### src/rtl/regfile_wb_arbiter.sv
// Round-robin arbiter sharing the single reg_file write port between the ALU
// pipeline (req0) and the multi-cycle unit (req1); writes to r0 are discarded.
module regfile_wb_arbiter #(
  parameter int NUM_REGS = 32,
  parameter int SIZE     = 32,
  parameter int AW       = $clog2(NUM_REGS)
) (
  input  logic            clk,
  input  logic            rst,
  input  logic            stall,
  input  logic            req0_valid,
  input  logic [AW-1:0]   req0_addr,
  input  logic [SIZE-1:0] req0_data,
  output logic            req0_ready,
  input  logic            req1_valid,
  input  logic [AW-1:0]   req1_addr,
  input  logic [SIZE-1:0] req1_data,
  output logic            req1_ready,
  output logic            wr_en,
  output logic [AW-1:0]   wr_addr,
  output logic [SIZE-1:0] wr_data,
  output logic [7:0]      drop_cnt,
  output logic            dbg_pri
);

  // Handshake: a request transfers in a cycle where reqN_valid && reqN_ready.
  // ready is combinational from both valids, rst, stall and pri; a requester
  // must hold valid/addr/data stable until it sees ready.

  logic            pri;
  logic            grant0;
  logic            grant1;
  logic            grant;
  logic [AW-1:0]   g_addr;
  logic [SIZE-1:0] g_data;
  logic            g_zero;

  always_comb begin
    grant0 = 1'b0;
    grant1 = 1'b0;
    if (!rst && !stall) begin
      grant0 = req0_valid && (!req1_valid || (pri == 1'b0));
      grant1 = req1_valid && (!req0_valid || (pri == 1'b1));
    end
    grant  = grant0 || grant1;
    g_addr = grant1 ? req1_addr : req0_addr;
    g_data = grant1 ? req1_data : req0_data;
    g_zero = (g_addr == '0);
  end

  assign req0_ready = grant0;
  assign req1_ready = grant1;
  assign dbg_pri    = pri;

  always_ff @(posedge clk) begin
    if (rst) begin
      pri      <= 1'b0;
      wr_en    <= 1'b0;
      wr_addr  <= '0;
      wr_data  <= '0;
      drop_cnt <= 8'd0;
    end else begin
      wr_en <= grant && !g_zero;
      if (grant) begin
        // Priority passes to the requester that just lost (or was idle).
        pri     <= grant0;
        wr_addr <= g_addr;
        wr_data <= g_data;
        if (g_zero && (drop_cnt != 8'hFF))
          drop_cnt <= drop_cnt + 8'd1;
      end
    end
  end

endmodule

### config.mk
export PLATFORM = asap7
export DESIGN_NAME = regfile_wb_arbiter
export DESIGN_NICKNAME = d
export VERILOG_FILES = /design/src/rtl/regfile_wb_arbiter.sv
export SDC_FILE = /design/constraint.sdc
export NUM_CORES = 1
export LEC_CHECK = 0
export BUFFER_PORTS_ARGS = -buffer_cell BUFx2_ASAP7_75t_R
export CELL_PAD_IN_SITES_DETAIL_PLACEMENT = 0
export CELL_PAD_IN_SITES_GLOBAL_PLACEMENT = 1
export CORE_ASPECT_RATIO = 0.8
export CORE_UTILIZATION = 37
export CORNER = WC
export CTS_CLUSTER_SIZE = 25
export DETAILED_ROUTE_END_ITERATION = 6
export MAX_ROUTING_LAYER = M5
export PLACE_DENSITY_LB_ADDON = 0.1
export REMOVE_ABC_BUFFERS = 1
export SETUP_SLACK_MARGIN = 2.0
export SLEW_MARGIN = 40
export SYNTH_ARGS = -nofsm -noshare
export SYNTH_HDL_FRONTEND = slang
export SYNTH_SLANG_ARGS = --single-unit
### constraint.sdc
# times in ps, capacitances in fF
create_clock -name clk -period 420 [get_ports clk]
set_input_delay 42 -clock clk [delete_from_list [all_inputs] [get_ports clk]]
set_output_delay 42 -clock clk [all_outputs]
set_load 1 [all_outputs]
; Word-level counts from Yosys, hierarchy flattened
; Index checks and enable logic that the tools add are counted.
; W data, S select, Z words.
[word_totals]
reg_bits = 47
latchBits = 0
mem_bits_rw = 0
romBits = 0
inputBits = 79
out_inout_bits = 49
word_cells = 27
memories = 0
[op_classes]
n_addsub = 1
multipliers = 0
n_div = 0
order_cmp = 0
n_eq_ne = 1
n_shift = 0
mux = 4
n_bitwise = 1
reduce_logical = 15
[op_table]
columns = cell, count
row1 = $mux W32, 1
row2 = $add A8 B1 Y8 const B, 1
row3 = $ne A8 B8 Y1 const B, 1
row4 = $logic_and A1 B1 Y1, 5
row5 = $logic_not A1 Y1, 5
row6 = $logic_not A5 Y1, 1
row7 = $mux W5, 1
row8 = $logic_or A1 B1 Y1, 3
row9 = $mux W1, 2
row10 = $reduce_and A2 Y1, 1
row11 = $not A1 Y1, 1

; Longest topological paths before layout
; Gate-level depths: netlist of the first run.
[logic_depth]
ltp_word = 8
depth_mapped = 7
depth_no_buf = 5

; Least setup slack after synthesis of the first run
; No wires, ideal clock.
[synth_path]
path_kind = reg-to-reg
from = register drop_cnt[2]
to = register drop_cnt[4]
setup_time_ps = 7.9
arrival_time_ps = 377.9
required_ps = 412.1
slack_ps = 34.2
path_stages_with_launch = 8
path_buffers = 2
period_less_slack_ps = 385.8
path_cell_list = DFFHQNx1 OR4x1 OA211x2 OAI21x1 BUFx6f OAI21x1 OA211x2 BUFx6f
[synth_between]
elab_chain_len = 3
[synth_lines]
columns = element, line
row1 = start: declaration, 22  ; output logic [7:0] drop_cnt,
row2 = start signal: assignment, 70  ; drop_cnt <= drop_cnt + 8'd1;
row3 = branches (longest 3 deep; another with $add A8 B1 Y8), --
; Parallel ways; which one is timed is not known.
; A chain may end at the register's enable or synchronous reset.

; Final worst setup path of the first run
[layout_path]
from = register pri, in the netlist dbg_pri
to = register drop_cnt[6]
[layout_between]
elab_chain_len = 7
[layout_lines]
columns = element, line
row1 = start: declaration, 30  ; logic pri;
row2 = start signal: assignment, 66  ; pri <= grant0;
row3 = $logic_or A1 B1 Y1, 43  ; grant1 = req1_valid && (!req0_valid || (pri == 1'b1));
row4 = $logic_and A1 B1 Y1, 43
row5 = $mux W1, 41  ; if (!rst && !stall) begin
row6 = $mux W5, 46  ; g_addr = grant1 ? req1_addr : req0_addr;
row7 = $logic_not A5 Y1, 48  ; g_zero = (g_addr == '0);
row8 = $logic_and A1 B1 Y1, 69  ; if (g_zero && (drop_cnt != 8'hFF))
row9 = $reduce_and A2 Y1 (no line) *, --
; Every way passes the cells marked *; elsewhere a longest branch is shown, timed or not.

==> results of run 1 <==
-- per-layer routing --
metal	up-vias	wire (um)	global-route usage
M7	-	0	-
M6	0	0	-
M2	1716	459	0.200
M4	64	105	0.0377
M1	1349	-	-
M5	0	49	0.0246
M3	219	434	0.145
-- layout by cell type, fill, tap and decap left out, types with 3 or more instances in the layout --
cell | netlist | routed
AND3x1 | 39 | 39
AO21x1 | 76 | 76
BUFx2 | 61 | 140
BUFx3 | 4 | 5
BUFx4 | 0 | 5
DFFHQNx1 | 47 | 47
INVx1 | 51 | 50
NOR2x1 | 3 | 3
OA211x2 | 42 | 42
OA21x2 | 5 | 5
OAI21x1 | 5 | 5
OR2x2 | 3 | 3
OR3x1 | 3 | 3
OR4x1 | 3 | 3
-- state kept, by name (all words and copies together), names as in the netlist --
| name | flops |
|---|---|
| wr_addr | 5 |
| wr_en | 1 |
| wr_data | 32 |
| drop_cnt | 8 |
| dbg_pri | 1 |
-- final timing paths --
path                               endpoint   startpoint  cells after the start  slack (ps)
worst max-delay path            drop_cnt[6]      dbg_pri                      6          23
worst min-delay path                dbg_pri   req0_valid                      3          15
worst max register to register  drop_cnt[6]      dbg_pri                      6          23
worst min register to register  drop_cnt[7]  drop_cnt[7]                      2         103
-- timing repair --
action	CTS	global route
setup buffers	2	0
resized for setup	1	2
pin swaps	1	1
setup endpoints to repair	1	15
-- cells by family (layout without fill, tap and decap cells) --
family / count (synthesis) / in the layout / share of synthesized area
buf+inv: 122 / 204 / 0.197
flops: 47 / 47 / 0.342
compound gates: 131 / 131 / 0.326
simple gates: 59 / 59 / 0.135
-- cell type report --
class                      count  area share
sequential                    47       0.286
multi-input combinational    190       0.385
timing repair buffer         146       0.224
clock buffer                   7      0.0173
inverter                      51      0.0471
tap                           68      0.0413
-- power by group through the flow --
stage / logic [uW] / clock network, uW / registers, uW
3_5_place_dp: 54.5 / 0 / 117
4_1_cts: 55.1 / 62.3 / 112
6_report: 54.6 / 61.3 / 112
2_1_floorplan: 31.0 / 0 / 117
3_3_place_gp: 54.6 / 0 / 117
5_1_grt: 57.9 / 65.3 / 113
-- worst min-delay path: cells and delay by family --
family / cells / cell delay, ps
AO/OA/AOI/OAI: 1 / 31
buffers and inverters: 1 / 29
AND/OR/NAND/NOR: 1 / 22
-- stage by stage --
step | total power [uW] | utilization | cells
floorplan | 148 | - | 288
CTS | 230 | 0.452 | 509
global placement | 171 | 0.442 | 500
detailed placement | 171 | 0.443 | 500
global route | 236 | 0.452 | 509
finish | 228 | 0.452 | 509
==> metrics.md, run 1 <==
| Metric | Value |
|---|---|
| Vias in the first global route | 3202 |
| CTS tree | done |
| Drt initial violations | 64 |
| FFs w/ async S/R, synth | 0 |
| GRT overflow | 0 |
| IO Port Bufs | 127 |
| WL per Instance | 2.06 um |
| Layout net count | 520 |
| Final hold violation count | 0 |
| Crit start category | flip-flop |
| Initial DRT Pass Iterations | 2 |
| Synthesized cell area | 40.0 um^2 |
| DRC | 0 |
| DP Worst Slack | 32.7 ps |
| Delay-heaviest family, CP | simple AND/OR/NAND/NOR gates |
| Worst EP arrival | around 460 ps |
| Diodes inserted | 0 |
| Mapped Avg Cell Area | 0.112 um^2 |
| Post-synth top area share | 0.342 |
| Core Area | between 100 and 150 um^2 |
| Leak | just over 0.6 uW |
| Cell taking the most area after synthesis | DFFHQNx1 |
| Top-count cell post-synth | AO21x1 |
| Net Switching | 58.5 uW |
| First-pass GRT wire length | around 1600 um |
| FF+latch area | 13.7 um^2 |
| Routed wire length | 1050 um |
| Drt via density | 6.58 |
| Required time worst endpoint | 483 ps |
| H-tree depth | 2 |
| Maximum vdd drop | 1.47 mV |
| Top FF cell, synth | DFFHQNx1 |
| Dominant cells by area after synthesis | DFFHQNx1 (34%), AO21x1 (17%), OA211x2 (12%), BUFx2 (11%), AND3x1 (8.5%) |
| Area delta synth->final | 19.9% |
| Synthesized flop and latch total | 47 |
| Tot GR Track Use | 0.108 |
| Post-CTS Hold Buffers | 0 |
| Max Fclk | 2520 MHz |
| Crit path kind | flip-flop to flip-flop |
| Worst setup skew after layout | approximately 4.4 ps |
| Max_cap viols | 0 |
| Worst Tran Pin Value | 159 ps |
| Cts bufs inserted | 5 |
| Footprint of the multi-input gates | 18.5 um^2 |
| Die area | 154 um^2 |
| Die Span Y | 11.3 um |
| Synth warn | 1 |
| Clk pwr share | 0.269 |
| P_int | 169 uW |
| # setup viols final | 0 |
| Share of cells above drive strength 1 | 0.467 |
| Crit share post-route | 0.946 |
| Clk buf depth | 2 |
| Clock edge transition at the registers on the reported setup and hold paths | 39 ps |
| Outcome | finished, final reports clean |
| Pwr dens | 4760 nW/um^2 |
| Comb pwr share | 0.239 |
| Via count | about 3.3k |
| Register area share after synthesis | 0.342 |
| HP Class | input port to flip-flop |
| Final min period | 397 ps |
| Largest net degree at the start of global routing | 47 |
| WP buf/inv | 1 |
| Initial Utilization | 0.377 |
| Final worst slack | 22.8 ps |
| Cells along the critical path | AOI211x1 -> BUFx3 -> AND4x1 -> OAI21x1 -> OR4x1 -> AND3x2 |
| GPL Wtd Cong | 0.574 |
| Design area | 48.0 um^2 |
| Commonest cells post-synth | AO21x1 (76), BUFx2 (61), INVx1 (51) |
| Post-DRT Antenna Nets | 0 |
| Worst rel slew slack | 0.503 |
| Crit-path slowest cell | DFFHQNx1 |
| Num Clock Sinks | 47 |
| Worst stage delay on the critical path | 88 ps |
| Die W | between 10 and 15 um |
| Unique cell type count in the Yosys netlist | 24 |
| Root buffer cell | BUFx4 |
| Dpl cell area | 46.9 um^2 |
| Synthesized instance count | 359 |
| RSZ-0062 raised after global routing | true |
| Setup TNS | 0 ps |
| Row count | 34 |
| HPWL Detailed | 761 um |
| Switching share of power | 0.256 |
| Worst hold slack | 15.3 ps |
| Layout fillers | 620 |
| I/O pins | 128 |
| CP Capture Type | flip-flop |
| Reg power frac | 0.492 |
| CP Max Fanout | 11 |
| Skew-Pair Late Insertion Delay | between 80 and 90 ps |
| Final Slew Violations | 0 |
(Power assumes the default switching activity.)
==> inputs of run 2 (changes only) <==
--- a/config.mk
+++ b/config.mk
@@ -9,11 +9,10 @@
 export CELL_PAD_IN_SITES_DETAIL_PLACEMENT = 0
 export CELL_PAD_IN_SITES_GLOBAL_PLACEMENT = 1
 export CORE_ASPECT_RATIO = 0.8
-export CORE_UTILIZATION = 37
+export CORE_UTILIZATION = 39
 export CORNER = WC
 export CTS_CLUSTER_SIZE = 25
 export DETAILED_ROUTE_END_ITERATION = 6
-export MAX_ROUTING_LAYER = M5
 export PLACE_DENSITY_LB_ADDON = 0.1
 export REMOVE_ABC_BUFFERS = 1
 export SETUP_SLACK_MARGIN = 2.0
==> constraint.sdc (replaced) <==
# times in ps, capacitances in fF
create_clock -name clk -period 503 [get_ports clk]
set_input_delay 50.3 -clock clk [delete_from_list [all_inputs] [get_ports clk]]
set_output_delay 50.3 -clock clk [all_outputs]
set_load 1 [all_outputs]
==> run 2 against run 1 <==
  * Via count fell by 1.2%
  * Critical path type is now flip-flop to primary output
  * Sequential cell count did not move
  * Utilization rose by 2.0 points
  * Die area fell by 4.3%
  * Total power fell by 12%
  * Clock skew rose by 1.3 ps
  * Global-route usage fell by 2.6 points
  * Combinational power fell by 18%
==> metrics.md, run 2 (synthesized netlist as in run 1, its figures left out) <==
| Metric | Value |
|---|---|
| First-pass GRT wire length | about 1500 um |
| Post-DRT Antenna Nets | 0 |
| P_int | 151 uW |
| Area delta synth->final | 18.6% |
| Most flops, register | wr_data |
| # setup viols final | 0 |
| Worst setup skew after layout | 5.72 ps |
| WL per Instance | around 2.0 um |
| Final Total Pwr | 200 uW |
| Comb pwr share | 0.224 |
| Die W | 13.3 um |
| FF+latch area | 13.7 um^2 |
| Crit-path slowest cell | DFFHQNx1 |
| Cts repair resizes | 0 |
| Worst stage delay on the critical path | about 99 ps |
| Post-CTS Hold Buffers | 0 |
| Worst hold slack | 24.6 ps |
| CP Max Fanout | 27 |
| Max FFs per register | 32 |
| Row count | 33 |
| Crit path depth | 5 |
| Final worst slack | 25.3 ps |
| Num Clock Sinks | 47 |
| RR Endpoint | wr_data[1] |
| Leak | 0.605 uW |
| Final Slew Violations | 0 |
| Routed wire length | ~990 um |
| Worst Tran Pin Value | 176 ps |
| Reg power frac | 0.469 |
| Setup bufs post-CTS | 0 |
| Clk buf depth | 2 |
| Footprint of the multi-input gates | between 15 and 20 um^2 |
| Vias in the first global route | 3237 |
| Maximum vdd drop | 2.04 mV |
| Crit share post-route | 0.950 |
| Die area | approximately 150 um^2 |
| Skew-Pair Late Insertion Delay | 83 ps |
| HP Class | input port to flip-flop |
| Final min period | 478 ps |
| Worst reg2reg setup slack | 76 ps |
| DP Worst Slack | 79.3 ps |
| Worst R2R Path Depth | 5 |
| Worst R2R Start | dbg_pri |
| Pwr dens | 4220 nW/um^2 |
| Setup crit end | req1_ready |
| Final hold violation count | 0 |
| Cell count after placement | ~500 |
| Core Area | around 100 um^2 |
| Drt initial violations | 68 |
| CTS tree | done |
| RSZ-0062 raised after global routing | false |
| Initial DRT Pass Iterations | 3 |
| Max Fclk | about 2100 MHz |
| Root buffer cell | BUFx4 |
| Top Registers | wr_data (32), drop_cnt (8), wr_addr (5) |
| GPL Wtd Cong | 0.513 |
| Setup crit start | dbg_pri |
| WP buf/inv | 3 |
| Clock edge transition at the registers on the reported setup and hold paths | 39 ps |
| Net Switching | 48.8 uW |
| Most common cell after layout, fill and taps aside | BUFx2 |
| I/O pins | 128 |
| Cts bufs inserted | 5 |
| GRT overflow | 0 |
| Final Non-Filler Cells | between 400 and 500 |
| DRC | 0 |
| Required time worst endpoint | 453 ps |
| HPWL Detailed | approximately 700 um |
| Die Span Y | 11.1 um |
| Worst EP arrival | about 430 ps |
| CP Capture Type | primary output |
| Most frequent cells in the layout | BUFx2 (134), AO21x1 (76), INVx1 (50), DFFHQNx1 (47), OA211x2 (42) |
| Clk pwr share | 0.307 |
| Share of cells above drive strength 1 | 0.457 |
| Outcome | finished, final reports clean |
| Largest net degree at the start of global routing | 47 |
| Crit start category | flip-flop |
| Worst rel slew slack | 0.449 |
| Initial Utilization | 0.398 |
| Tot GR Track Use | 0.0814 |
| Layout net count | 511 |
| Delay-heaviest family, CP | buffers and inverters |
| Cells along the critical path | AOI211x1 -> NAND2x1 -> BUFx3 -> INVx1 -> BUFx2 |
| Diodes inserted | 0 |
| Setup TNS | 0 ps |
| Via count | 3307 |
| Layout fillers | 596 |
| Max_cap viols | 0 |
| H-tree depth | 2 |
| IO Port Bufs | 127 |
| Crit path kind | flip-flop to primary output |
| Switching share of power | 0.244 |
| Drt via density | 6.63 |
-- run 2: cell count changes in the layout (fill, tap and decap cells not counted) --
cell,change
BUFx10,+2
BUFx2,-6
BUFx4f,-2
BUFx3,-2
-- run 2: metal layers --
metal	routed length, um	vias to the layer above	global-route usage
M7	0	-	0
M6	0	0	0
M5	48	0	0.0284
M4	104	68	0.0398
M3	411	204	0.145
M2	423	1703	0.188
M1	-	1332	-
-- run 2: how the worst min path moves through the flow --
stage | start | endpoint | slack [ps] | cells after the start
3_3_place_gp | drop_cnt[7] | drop_cnt[7] | 102 | 2
6_report | req0_valid | dbg_pri | 25 | 3
4_1_cts | req0_valid | dbg_pri | 23 | 3
2_1_floorplan | req1_valid | wr_en | 83 | 2
5_1_grt | req0_valid | dbg_pri | 22 | 3
3_5_place_dp | drop_cnt[7] | drop_cnt[7] | 103 | 2
-- run 2: power groups by stage --
| stage | registers (uW) | clock network (uW) | logic [uW] |
|---|---|---|---|
| after floorplan | 97.4 | 0 | 25.9 |
| after global placement | 97.5 | 0 | 45.0 |
| after detailed placement | 97.6 | 0 | 45.1 |
| after CTS | 93.9 | 62.7 | 45.3 |
| after global routing | 94.1 | 65.4 | 47.5 |
| final | 93.9 | 61.6 | 44.8 |
-- run 2: through the flow --
stage	utilization	area, um^2
2_1_floorplan	-	34.4
6_report	0.472	47.5
5_1_grt	0.472	47.5
3_3_place_gp	0.461	46.3
4_1_cts	0.472	47.5
3_5_place_dp	0.461	46.4
-- run 2: worst reg2reg max path: stages, from the launching register on --
cell,delay (ps)
DFFHQNx1,100
AOI211x1,61
BUFx2,118
AND3x1,64
AO21x1,27
OA211x2,38
-- run 2: area by class of cell --
cell class / count / share of cell area
repair buffers: 137 / 0.211
inverters: 51 / 0.0476
clock buffers: 8 / 0.0236
multi-input cells: 190 / 0.389
flip-flops and latches: 47 / 0.289
well taps: 66 / 0.0405
